--- src/rtl/des_iter_decrypt.sv ---
// -----------------------------------------------------------------------------
// des_iter_decrypt
//    Iterative DES core, one Feistel round per clock through a single round
//    instance. DECRYPT=1 walks the key schedule backwards (K16..K1) so the
//    same datapath inverts the encryptor; DECRYPT=0 runs forwards (K1..K16).
//
// Ports
//    clk        system clock, rising edge
//    rst        asynchronous active-high reset
//    in_valid   block and key presented
//    in_ready   core is idle and can accept a block
//    in_block   64-bit input block, bit 63 = DES bit 1
//    in_key     64-bit key with parity bits (bits 8,16,..,64 are ignored)
//    out_valid  result available, held until out_ready
//    out_ready  downstream accepts the result
//    out_block  64-bit result
//    busy       high while a block is in flight or waiting to be taken
//
// des_round
//    One DES Feistel round: L' = R, R' = L ^ P(S(E(R) ^ subkey)).
// -----------------------------------------------------------------------------

module des_round (
   input  logic [47:0] subkey,
   input  logic [31:0] l_in,
   input  logic [31:0] r_in,
   output logic [31:0] l_out,
   output logic [31:0] r_out
);

   // Tables use DES numbering: entry value n selects input bit n, bit 1 = MSB.
   localparam int E_TAB [48] = '{
      32,  1,  2,  3,  4,  5,  4,  5,  6,  7,  8,  9,
       8,  9, 10, 11, 12, 13, 12, 13, 14, 15, 16, 17,
      16, 17, 18, 19, 20, 21, 20, 21, 22, 23, 24, 25,
      24, 25, 26, 27, 28, 29, 28, 29, 30, 31, 32,  1};

   localparam int P_TAB [32] = '{
      16,  7, 20, 21, 29, 12, 28, 17,  1, 15, 23, 26,  5, 18, 31, 10,
       2,  8, 24, 14, 32, 27,  3,  9, 19, 13, 30,  6, 22, 11,  4, 25};

   // Each S-box is its 4x16 table read row by row, first entry in the top nibble.
   localparam logic [255:0] SBOX [8] = '{
      256'hE4D12FB83A6C5907_0F74E2D1A6CB9538_41E8D62BFC973A50_FC8249175B3EA06D,
      256'hF18E6B34972DC05A_3D47F28EC01A69B5_0E7BA4D158C6932F_D8A13F42B67C05E9,
      256'hA09E63F51DC7B428_D70934A6285ECBF1_D6498F30B12C5AE7_1AD069874FE3B52C,
      256'h7DE3069A1285BC4F_D8B56F03472C1AE9_A690CB7DF13E5284_3F06A1D8945BC72E,
      256'h2C417AB6853FD0E9_EB2C47D150FA3986_421BAD78F9C5630E_B8C71E2D6F09A453,
      256'hC1AF92680D34E75B_AF427C9561DE0B38_9EF528C3704A1DB6_432C95FABE17608D,
      256'h4B2EF08D3C975A61_D0B7491AE35C2F86_14BDC37EAF680592_6BD814A7950FE23C,
      256'hD2846FB1A93E50C7_1FD8A374C56B0E92_7B419CE206ADF358_21E74A8DFC90356B};

   // Outer bits of the 6-bit group pick the row, inner four pick the column.
   function automatic logic [3:0] sbox_lookup(input logic [255:0] tab, input logic [5:0] b);
      logic [5:0] idx;
      idx = {b[5], b[0], b[4:1]};
      return tab[8'(255 - 4 * idx) -: 4];
   endfunction

   logic [47:0] expanded;
   logic [31:0] s_out;
   logic [31:0] f_out;

   // Round function: expand, mix key, substitute, permute.
   always_comb begin
      expanded = '0;
      for (int i = 0; i < 48; i++) begin
         expanded[6'(47 - i)] = r_in[5'(32 - E_TAB[6'(i)])];
      end
      expanded = expanded ^ subkey;
      s_out = '0;
      for (int k = 0; k < 8; k++) begin
         s_out[5'(31 - 4 * k) -: 4] = sbox_lookup(SBOX[3'(k)], expanded[6'(47 - 6 * k) -: 6]);
      end
      f_out = '0;
      for (int i = 0; i < 32; i++) begin
         f_out[5'(31 - i)] = s_out[5'(32 - P_TAB[5'(i)])];
      end
   end

   assign l_out = r_in;
   assign r_out = l_in ^ f_out;

endmodule

module des_iter_decrypt #(
   parameter logic DECRYPT = 1'b1
) (
   input  logic        clk,
   input  logic        rst,
   input  logic        in_valid,
   output logic        in_ready,
   input  logic [63:0] in_block,
   input  logic [63:0] in_key,
   output logic        out_valid,
   input  logic        out_ready,
   output logic [63:0] out_block,
   output logic        busy
);

   localparam logic [1:0] S_IDLE = 2'd0;
   localparam logic [1:0] S_RUN  = 2'd1;
   localparam logic [1:0] S_DONE = 2'd2;

   localparam int IP_TAB [64] = '{
      58, 50, 42, 34, 26, 18, 10,  2, 60, 52, 44, 36, 28, 20, 12,  4,
      62, 54, 46, 38, 30, 22, 14,  6, 64, 56, 48, 40, 32, 24, 16,  8,
      57, 49, 41, 33, 25, 17,  9,  1, 59, 51, 43, 35, 27, 19, 11,  3,
      61, 53, 45, 37, 29, 21, 13,  5, 63, 55, 47, 39, 31, 23, 15,  7};

   localparam int FP_TAB [64] = '{
      40,  8, 48, 16, 56, 24, 64, 32, 39,  7, 47, 15, 55, 23, 63, 31,
      38,  6, 46, 14, 54, 22, 62, 30, 37,  5, 45, 13, 53, 21, 61, 29,
      36,  4, 44, 12, 52, 20, 60, 28, 35,  3, 43, 11, 51, 19, 59, 27,
      34,  2, 42, 10, 50, 18, 58, 26, 33,  1, 41,  9, 49, 17, 57, 25};

   localparam int PC1_TAB [56] = '{
      57, 49, 41, 33, 25, 17,  9,  1, 58, 50, 42, 34, 26, 18,
      10,  2, 59, 51, 43, 35, 27, 19, 11,  3, 60, 52, 44, 36,
      63, 55, 47, 39, 31, 23, 15,  7, 62, 54, 46, 38, 30, 22,
      14,  6, 61, 53, 45, 37, 29, 21, 13,  5, 28, 20, 12,  4};

   localparam int PC2_TAB [48] = '{
      14, 17, 11, 24,  1,  5,  3, 28, 15,  6, 21, 10,
      23, 19, 12,  4, 26,  8, 16,  7, 27, 20, 13,  2,
      41, 52, 31, 37, 47, 55, 30, 40, 51, 45, 33, 48,
      44, 49, 39, 56, 34, 53, 46, 42, 50, 36, 29, 32};

   // Decrypt starts from C0/D0, which equals C16/D16 because the forward
   // schedule rotates by 28 in total, so K16 needs no rotation.
   localparam logic [1:0] SHIFT_DEC [16] = '{
      2'd0, 2'd1, 2'd2, 2'd2, 2'd2, 2'd2, 2'd2, 2'd2,
      2'd1, 2'd2, 2'd2, 2'd2, 2'd2, 2'd2, 2'd2, 2'd1};

   localparam logic [1:0] SHIFT_ENC [16] = '{
      2'd1, 2'd1, 2'd2, 2'd2, 2'd2, 2'd2, 2'd2, 2'd2,
      2'd1, 2'd2, 2'd2, 2'd2, 2'd2, 2'd2, 2'd2, 2'd1};

   function automatic logic [63:0] ip_perm(input logic [63:0] x);
      logic [63:0] y;
      y = '0;
      for (int i = 0; i < 64; i++) begin
         y[6'(63 - i)] = x[6'(64 - IP_TAB[6'(i)])];
      end
      return y;
   endfunction

   function automatic logic [63:0] fp_perm(input logic [63:0] x);
      logic [63:0] y;
      y = '0;
      for (int i = 0; i < 64; i++) begin
         y[6'(63 - i)] = x[6'(64 - FP_TAB[6'(i)])];
      end
      return y;
   endfunction

   // PC-1 drops the parity bits by never selecting them.
   function automatic logic [55:0] pc1_perm(input logic [63:0] x);
      logic [55:0] y;
      y = '0;
      for (int i = 0; i < 56; i++) begin
         y[6'(55 - i)] = x[6'(64 - PC1_TAB[6'(i)])];
      end
      return y;
   endfunction

   function automatic logic [47:0] pc2_perm(input logic [55:0] x);
      logic [47:0] y;
      y = '0;
      for (int i = 0; i < 48; i++) begin
         y[6'(47 - i)] = x[6'(56 - PC2_TAB[6'(i)])];
      end
      return y;
   endfunction

   function automatic logic [27:0] rot28(input logic [27:0] v, input logic [1:0] s);
      logic [27:0] r;
      r = v;
      if (DECRYPT) begin
         case (s)
            2'd1:    r = {v[0], v[27:1]};
            2'd2:    r = {v[1:0], v[27:2]};
            default: r = v;
         endcase
      end else begin
         case (s)
            2'd1:    r = {v[26:0], v[27]};
            2'd2:    r = {v[25:0], v[27:26]};
            default: r = v;
         endcase
      end
      return r;
   endfunction

   logic [1:0]  state;
   logic [3:0]  rnd;
   logic [31:0] l_reg;
   logic [31:0] r_reg;
   logic [27:0] c_reg;
   logic [27:0] d_reg;

   logic [1:0]  shift_amt;
   logic [27:0] c_rot;
   logic [27:0] d_rot;
   logic [47:0] subkey;
   logic [31:0] l_next;
   logic [31:0] r_next;

   // Key schedule for the current round, derived on the fly from C/D.
   always_comb begin
      shift_amt = DECRYPT ? SHIFT_DEC[rnd] : SHIFT_ENC[rnd];
      c_rot     = rot28(c_reg, shift_amt);
      d_rot     = rot28(d_reg, shift_amt);
      subkey    = pc2_perm({c_rot, d_rot});
   end

   des_round u_round (
      .subkey (subkey),
      .l_in   (l_reg),
      .r_in   (r_reg),
      .l_out  (l_next),
      .r_out  (r_next)
   );

   // Control and datapath registers. The result is captured on the last
   // round edge straight from the round output, with the final swap undone.
   always_ff @(posedge clk or posedge rst) begin
      if (rst) begin
         state     <= S_IDLE;
         rnd       <= 4'd0;
         l_reg     <= '0;
         r_reg     <= '0;
         c_reg     <= '0;
         d_reg     <= '0;
         out_block <= '0;
      end else begin
         case (state)
            S_IDLE: begin
               if (in_valid) begin
                  {l_reg, r_reg} <= ip_perm(in_block);
                  {c_reg, d_reg} <= pc1_perm(in_key);
                  rnd            <= 4'd0;
                  state          <= S_RUN;
               end
            end
            S_RUN: begin
               l_reg <= l_next;
               r_reg <= r_next;
               c_reg <= c_rot;
               d_reg <= d_rot;
               if (rnd == 4'd15) begin
                  rnd       <= 4'd0;
                  out_block <= fp_perm({r_next, l_next});
                  state     <= S_DONE;
               end else begin
                  rnd <= rnd + 4'd1;
               end
            end
            S_DONE: begin
               if (out_ready) begin
                  state <= S_IDLE;
               end
            end
            default: state <= S_IDLE;
         endcase
      end
   end

   assign in_ready  = (state == S_IDLE);
   assign out_valid = (state == S_DONE);
   assign busy      = (state != S_IDLE);

endmodule

--- config.mk ---
export PLATFORM = asap7
export DESIGN_NAME = des_iter_decrypt
export DESIGN_NICKNAME = d
export VERILOG_FILES = /design/src/rtl/des_iter_decrypt.sv
export SDC_FILE = /design/constraint.sdc
export NUM_CORES = 1
export LEC_CHECK = 0
export ABC_AREA = 1
export BUFFER_PORTS_ARGS = -buffer_cell BUFx4_ASAP7_75t_R
export CAP_MARGIN = 20
export CORE_ASPECT_RATIO = 0.8
export CORE_UTILIZATION = 25
export CORNER = BC
export CTS_CLUSTER_SIZE = 16
export DETAILED_ROUTE_END_ITERATION = 16
export PLACE_DENSITY = 0.88
export SYNTH_ARGS = -nofsm -noshare
export SYNTH_HDL_FRONTEND = slang
export SYNTH_SLANG_ARGS = --single-unit
export TNS_END_PERCENT = 30
--- constraint.sdc ---
# times in ps, capacitances in fF
create_clock -name clk -period 155 [get_ports clk]
set_input_delay 15.5 -clock clk [delete_from_list [all_inputs] [get_ports clk]]
set_output_delay 15.5 -clock clk [all_outputs]
set_load 2 [all_outputs]
==> results of run 1 <==
-- worst max-delay path, stage by stage, from the launching register on --
cell         delay, ps
DFFASRHQNx1         58
AND2x4              23
INVx1                6
BUFx4               18
-- worst max-delay path by stage --
stage	cells past startpoint	end	start
final	3	busy	state[1]$_DFFE_PP0P_
after global routing	3	busy	state[1]$_DFFE_PP0P_
after CTS	3	busy	state[1]$_DFFE_PP0P_
after detailed placement	4	rnd[3]$_DFFE_PP0P_	rnd[0]$_DFFE_PP0P_
after global placement	4	rnd[3]$_DFFE_PP0P_	rnd[0]$_DFFE_PP0P_
after floorplan	2	out_block[10]	out_block[0]$_DFFE_PP0P_
-- layer usage --
layer | GRT usage (%) | wire length [um] | vias to the layer above
M4 | 3.50 | 38 | 44
M1 | - | - | 262
M7 | 0 | 0 | -
M6 | 0 | 0 | 0
M5 | 1.55 | 25 | 0
M2 | 5.18 | 53 | 309
M3 | 7.49 | 95 | 86
-- area by class of cell --
type	instances	area, um^2
tap	42	1.22
timing repair buffer	41	4.16
sequential	8	3.03
multi-input combinational	26	2.97
inverter	10	0.496
tie	40	1.75
clock buffer	3	0.219
fill	202	28.1
-- power breakdown --
part	internal (mW)	switching [mW]
Sequential	0.108	0.0351
Combinational	0.208	0.192
Clock	0.0259	0.0248
Total	0.342	0.252
-- Yosys cell counts --
cell,count
TIELOx1,1
AOI21x1,1
XOR2x2,1
NAND2x2,1
TIEHIx1,1
OA21x2,1
AND2x4,1
INVx3,2
NOR2x1,2
DFFASRHQNx1,8
NAND3x1,1
INVx1,8
NOR2x2,1
BUFx2,63
NAND2x1,9
XNOR2x2,1
OAI22x1,2
OAI21x1,5
-- kinds of logic (layout without fill, tap and decap cells) --
family	after synthesis	after routing	synth area share [%]
AO/OA/AOI/OAI	9	9	9.78
XOR/XNOR	2	2	2.87
buffers and inverters	73	54	45.5
flip-flops	8	8	27.1
other	2	40	0.782
AND/OR/NAND/NOR	15	15	14.0
==> qor.yml, run 1 <==
grt_pass1_wl_um: 343
cts_hold_buf: 0
cts_tree: "built"
cp_max_fo: 4
seq_area_frac_synth_pct: 27.1
finalMaxSlewViolations: 0
ys_warn_count: 7
dpl.hpwl_um: 200
rr_endpoint: "rnd[3]$_DFFE_PP0P_"
finalSetupViolCount: 0
post-route-cell-area_um2: 13.9
clock_latency_ps: 27
final_common_cell: "BUFx4"
antenna_cells: 0
regMostFlops: "rnd"
arrival_ps: 133
place.gp.congestion: 0.467
powerDensity_nw_per_um2: 42900
max_slew_margin_pct: 84.2
numPortBuffers: 39
synth_cell_types: 18
reg_top3: "rnd (4), state (2)"
clockBufferDepth: 2
worstRegToRegCells: 4
grt_remaining_overflow: 0
drt-vias-per-instance: 4.12
cts_setup_buffers: 0
ir_drop_mv: 9.62
synth_seq_cells: 8
synthDominantCellAreaShare_pct: 41.1
cts_root_buf: "BUFx2"
drt_wl_total_um: 212
grt_max_degree: 24
syn_area_um2: 11.2
hold_slack_ps: 3.39
r2r_start: "rnd[1]$_DFFE_PP0P_"
dp_cells: 167
critical_path_class: "reg -> out"
cts.sink_count: 8
finalHoldViolCount: 0
final_cell_mix: "BUFx4, TIELOx1, NAND2x1"
skew_ps: 1.17
timing.fmax_mhz: 6740
fin_tns_setup_ps: 0
cts_max_level: 1
avgSynthCellArea_um2: 0.103
coreArea_um2: 41.9
place_ws_ps: 27.4
grt_pass1_vias: 686
fin_crit_ps: 148
clk_pin_slew_ps: 11
largest_register_ffs: 4
drv_cap: 0
worst_slack_ps: 6.70
antenna_left: 0
chipHeight_um: 7.98
start_util_pct: 26.7
synth_area_leader_cell: "BUFx2"
drive_gt1_share_pct: 40.6
final_net_count: 262
cts_made_buffers: 3
tightest_slew_ps: 50.5
p_leak_nw: 7.52
rsz0062_at_grt: "false"
dr.pass1.iters: 2
drtIter0Drc: 10
p_total_uw: 595
area_growth_pct: 23.9
drc: 0
num_rows: 21
status: "completed"
place_area_um2: 13.6
startpoint_type: "register"
io_pins: 199
finish.utilization_pct: 33.0
cts_resized: 0
die-area_um2: 75.6
synth_area_leaders: "BUFx2, DFFASRHQNx1, NAND2x1"
syn_inst: 109
finalCritPeriodShare_pct: 95.7
die_x_um: 9.48
wl_per_cell_um: 1.25
holdCritPathClass: "in -> async"
cp.required_ps: 140
vias: 701
end_kind: "output pin"
track_usage_pct: 3.59
fin_cells: 170
r2r_slack_ps: 26
Note: power is estimated with default switching activity, not from simulation.
==> run 2, diff against run 1 <==
--- a/config.mk
+++ b/config.mk
@@ -11,6 +11,7 @@
 export CORE_ASPECT_RATIO = 0.8
 export CORE_UTILIZATION = 25
 export CORNER = BC
+export CTS_BUF_LIST = BUFx16f_ASAP7_75t_R
 export CTS_CLUSTER_SIZE = 16
 export DETAILED_ROUTE_END_ITERATION = 16
 export PLACE_DENSITY = 0.88
==> run 2 against run 1 <==
Net effect: highest routed layer unchanged; non-clock buffer count is the same; total power grew 28%; global-route usage grew 0.067 points.
==> qor.yml, run 2 (same netlist as run 1, synthesis figures left out) <==
die_x_um: 9.48
cp_max_fo: 4
vias: 718
grt_remaining_overflow: 0
final_common_cell: "BUFx4"
finish.utilization_pct: 34.8
arrival_ps: 131
cp.required_ps: 140
fin_tns_setup_ps: 0
holdCritPathClass: "in -> async"
track_usage_pct: 3.66
cts_made_buffers: 3
cts_max_level: 1
start_util_pct: 26.7
rsz0062_at_grt: "false"
drc: 0
tightest_slew_ps: 50.9
regMostFlops: "rnd"
cts_root_buf: "BUFx16f"
grt_pass1_wl_um: 349
fillCellCount: 197
drive_gt1_share_pct: 40.6
finalSetupViolCount: 0
largest_register_ffs: 4
clk_pin_slew_ps: 6
cts_resized: 0
finalCritPeriodShare_pct: 94.2
io_pins: 199
area_growth_pct: 30.5
timing.fmax_mhz: 6850
critical_path_class: "reg -> out"
finalMaxSlewViolations: 0
cts_tree: "built"
die-area_um2: 75.6
clockBufferDepth: 2
place_area_um2: 13.6
coreArea_um2: 41.9
num_rows: 21
post-route-cell-area_um2: 14.6
drt-vias-per-instance: 4.22
chipHeight_um: 7.98
grt_max_degree: 24
wl_m4_um: 38
max_slew_margin_pct: 84.1
finalHoldViolCount: 0
powerDensity_nw_per_um2: 52200
p_leak_nw: 8.37
place.gp.congestion: 0.467
clock_latency_ps: 27
end_kind: "output pin"
reg_top3: "rnd (4), state (2)"
cts_hold_buf: 0
wl_per_cell_um: 1.31
dr.pass1.iters: 2
fin_crit_ps: 146
cts.sink_count: 8
status: "completed"
grt_pass1_vias: 704
cts_setup_buffers: 0
drt_wl_total_um: 222
drt-m2-wl_um: 54
dr_wl_m3_um: 103
final_net_count: 262
antenna_left: 0
dpl.hpwl_um: 200
antenna_cells: 0
final_cell_mix: "BUFx4, TIELOx1, NAND2x1"
ir_drop_mv: 15.0
drtIter0Drc: 14
drv_cap: 0
startpoint_type: "register"
numPortBuffers: 39
skew_ps: 0.683
==> run 2: cell count changes in the layout (fill, tap and decap cells not counted) <==
cell     delta
BUFx2       -3
BUFx16f     +3
==> run 2: final cells by class <==
type / count / area (um^2) / share of cell area (%)
inverter: 10 / 0.496 / 3.40
clock buffer: 3 / 0.962 / 6.59
multi-input combinational: 26 / 2.97 / 20.4
tie: 40 / 1.75 / 12.0
timing repair buffer: 41 / 4.16 / 28.5
tap: 42 / 1.22 / 8.39
sequential: 8 / 3.03 / 20.8
==> run 2: report_power, final <==
part | switching [mW] | total (mW) | leakage, nW | internal [mW]
Sequential | 0.0355 | 0.145 | 0.888 | 0.109
Clock | 0.0406 | 0.216 | 0.978 | 0.176
Combinational | 0.193 | 0.401 | 6.51 | 0.208
Total | 0.269 | 0.762 | 8.37 | 0.493
==> run 2: worst max-delay path, stage by stage (launching register included) <==
cell	delay, ps
DFFASRHQNx1	57
AND2x4	23
INVx1	6
BUFx4	18
==> run 2: final timing paths <==
kind	slack, ps	endpoint	cells past startpoint	from
worst min-delay path	4	state[1]$_DFFE_PP0P_	2	rst
worst min register to register	41	out_block[0]$_DFFE_PP0P_	1	r_reg[15]$_DFFE_PP0P_
worst max-delay path	9	busy	3	state[1]$_DFFE_PP0P_
worst max register to register	26	rnd[3]$_DFFE_PP0P_	4	rnd[0]$_DFFE_PP0P_
max in group asynchronous	140	rnd[0]$_DFFE_PP0P_	2	rst
min in group clk	8	r_reg[15]$_DFFE_PP0P_	3	in_block[0]
==> run 2: per-stage QoR <==
stage	hold WS [ps]	total power [mW]	instances	worst slack, ps
after global routing	5.81	0.787	170	6.00
after floorplan	12.8	0.472	147	12.4
final	4.45	0.762	170	8.96
after CTS	4.44	0.767	170	8.51
after global placement	30.7	0.544	167	28.2
after detailed placement	31.4	0.549	167	27.4
==> run 2: per-layer routing <==
| layer | vias up | part of all wire [%] | GRT usage, % |
|---|---|---|---|
| M7 | - | 0 | 0 |
| M4 | 44 | 17 | 3.56 |
| M3 | 87 | 46 | 7.94 |
| M2 | 325 | 24 | 5.09 |
| M1 | 262 | - | - |
| M6 | 0 | 0 | 0 |
| M5 | 0 | 11 | 1.39 |
==> run 3, diff against run 2 <==
--- a/config.mk
+++ b/config.mk
@@ -5,7 +5,6 @@
 export SDC_FILE = /design/constraint.sdc
 export NUM_CORES = 1
 export LEC_CHECK = 0
-export ABC_AREA = 1
 export BUFFER_PORTS_ARGS = -buffer_cell BUFx4_ASAP7_75t_R
 export CAP_MARGIN = 20
 export CORE_ASPECT_RATIO = 0.8
@@ -14,7 +13,7 @@
 export CTS_BUF_LIST = BUFx16f_ASAP7_75t_R
 export CTS_CLUSTER_SIZE = 16
 export DETAILED_ROUTE_END_ITERATION = 16
-export PLACE_DENSITY = 0.88
+export PLACE_DENSITY = 0.89
 export SYNTH_ARGS = -nofsm -noshare
 export SYNTH_HDL_FRONTEND = slang
 export SYNTH_SLANG_ARGS = --single-unit
==> run 3 against run 2 <==
Net effect: critical path depth rose by 1; first-iteration DRC count rose by 29%; critical path type unchanged; largest cell class unchanged; critical endpoint is now in_ready; sequential cell count did not move.
==> qor.yml, run 3 <==
die-area_um2: 75.0
cts_max_level: 1
startpoint_type: "register"
clock_latency_ps: 27
drv_cap: 0
regMostFlops: "rnd"
cp_max_fo: 7
p_leak_nw: 8.03
rsz0062_at_grt: "false"
final_cell_mix: "BUFx4, TIELOx1, INVx1"
coreArea_um2: 41.9
io_pins: 199
synth_seq_cells: 8
synth_area_leaders: "BUFx2, DFFASRHQNx1, INVx1"
arrival_ps: 133
syn_inst: 112
dp_cells: 173
end_kind: "output pin"
finalCritPeriodShare_pct: 95.9
drtIter0Drc: 18
rr_endpoint: "out_block[0]$_DFFE_PP0P_"
grt_pass1_wl_um: 345
finish.utilization_pct: 35.5
powerDensity_nw_per_um2: 67800
cp.required_ps: 140
clockBufferDepth: 2
finalMaxSlewViolations: 0
skew_ps: 0.701
fin_cells: 177
drc: 0
avgSynthCellArea_um2: 0.0988
drive_gt1_share_pct: 44.4
synth_area_leader_cell: "BUFx2"
dr_wl_m3_um: 75
syn_area_um2: 11.1
wl_per_cell_um: 1.27
drt-m2-wl_um: 74
synthFlopType: "DFFASRHQNx1"
cts_made_buffers: 3
ir_drop_mv: 15.4
timing.fmax_mhz: 6730
vias: 773
r2r_start: "rnd[1]$_DFFE_PP0P_"
dpl.hpwl_um: 202
place_area_um2: 13.8
worstRegToRegCells: 4
area_growth_pct: 34.4
largest_register_ffs: 4
seq_area_frac_synth_pct: 27.4
clk_pin_slew_ps: 6
place.gp.congestion: 0.486
status: "completed"
start_util_pct: 26.4
drt-vias-per-instance: 4.37
max_slew_margin_pct: 85.0
cts.sink_count: 8
fillCellCount: 209
synthArstFlopShare_pct: 100
grt_remaining_overflow: 0
final_common_cell: "BUFx4"
place_ws_ps: 11.0
numPortBuffers: 39
reg_top3: "rnd (4), state (2)"
r2r_slack_ps: 10
dr.pass1.iters: 2
grt_pass1_vias: 757
antenna_cells: 0
yosysMostFrequentCell: "BUFx2"
wl_m4_um: 31
synthDominantCellAreaShare_pct: 42.2
worst_slack_ps: 6.40
final_net_count: 269
slowest_stage: "DFFASRHQNx1"
worstPathCellList: "BUFx3, NAND2x1, INVx1, BUFx4"
antenna_left: 0
cts_root_buf: "BUFx16f"
critical_path_class: "reg -> out"
holdCritPathClass: "in -> async"
finalSetupViolCount: 0
regArea_um2: 3.03
cp_slowest_stage_delay_ps: 45
multi_input_area_um2: 2.84
synth_cell_types: 18
fin_crit_ps: 149
post-route-cell-area_um2: 14.9
drt_wl_total_um: 224
cts_tree: "built"
grt_max_degree: 33
ys_warn_count: 7
chipHeight_um: 7.95
finalHoldViolCount: 0
track_usage_pct: 3.63
num_rows: 21
die_x_um: 9.44
synthTopCellsByCount: "BUFx2, INVx1, DFFASRHQNx1"
tightest_slew_ps: 48.0
fin_tns_setup_ps: 0
run 3: metrics by stage:
step	hold WS [ps]	power, mW
final	3.65	1.01
after global routing	5.43	1.04
after CTS	4.73	1.01
after detailed placement	31.4	0.793
after global placement	30.9	0.785
after floorplan	12.8	0.625
run 3: worst max path at each step:
stage	startpoint	end	slack [ps]	cells past startpoint
after floorplan	rnd[1]$_DFFE_PP0P_	out_block[0]$_DFFE_PP0P_	2	4
after global placement	rnd[2]$_DFFE_PP0P_	out_block[0]$_DFFE_PP0P_	12	4
after detailed placement	rnd[0]$_DFFE_PP0P_	out_block[0]$_DFFE_PP0P_	11	4
after CTS	state[0]$_DFFE_PP0P_	in_ready	2	4
after global routing	out_block[0]$_DFFE_PP0P_	out_block[22]	1	3
final	state[0]$_DFFE_PP0P_	in_ready	6	4
run 3: area by class of cell:
class	count	area share, %
timing repair buffer	46	31.1
sequential	8	20.4
multi-input combinational	28	19.1
tie	40	11.8
tap	42	8.24
clock buffer	3	6.47
inverter	10	2.94
run 3: report_power, final:
part,internal (mW),total [mW],switching (mW)
sequential,0.119,0.143,0.0233
combinational,0.365,0.648,0.283
clock,0.176,0.217,0.0414
total,0.660,1.01,0.348
run 3: cells by family after synthesis:
family                 share of synthesized area (%)
other                                          0.791
flip-flops                                      27.4
AO/OA/AOI/OAI                                   11.3
buffers and inverters                           46.1
AND/OR/NAND/NOR                                 14.4
run 3: critical path, delay by kind of cell, from the launching register on:
kind | cells | cell delay, ps
buffers and inverters | 3 | 48
DFF | 1 | 45
and+or+nand+nor | 1 | 13
run 3: routing by layer:
layer,GRT usage (%),share of wire (%),up-vias
M1,-,-,290
M2,6.66,33,356
M3,6.46,33,83
M4,2.74,14,44
M5,2.23,19,0
M6,0,0,0
M7,0,0,-
run 3: timing repair:
| action | CTS | global route |
|---|---|---|
| endpoints found under the setup margin | 19 | 18 |
| setup buffers | 0 | 1 |
| hold buffers | 0 | 0 |
| cloned | 0 | 0 |
| gates resized for setup | 1 | 1 |
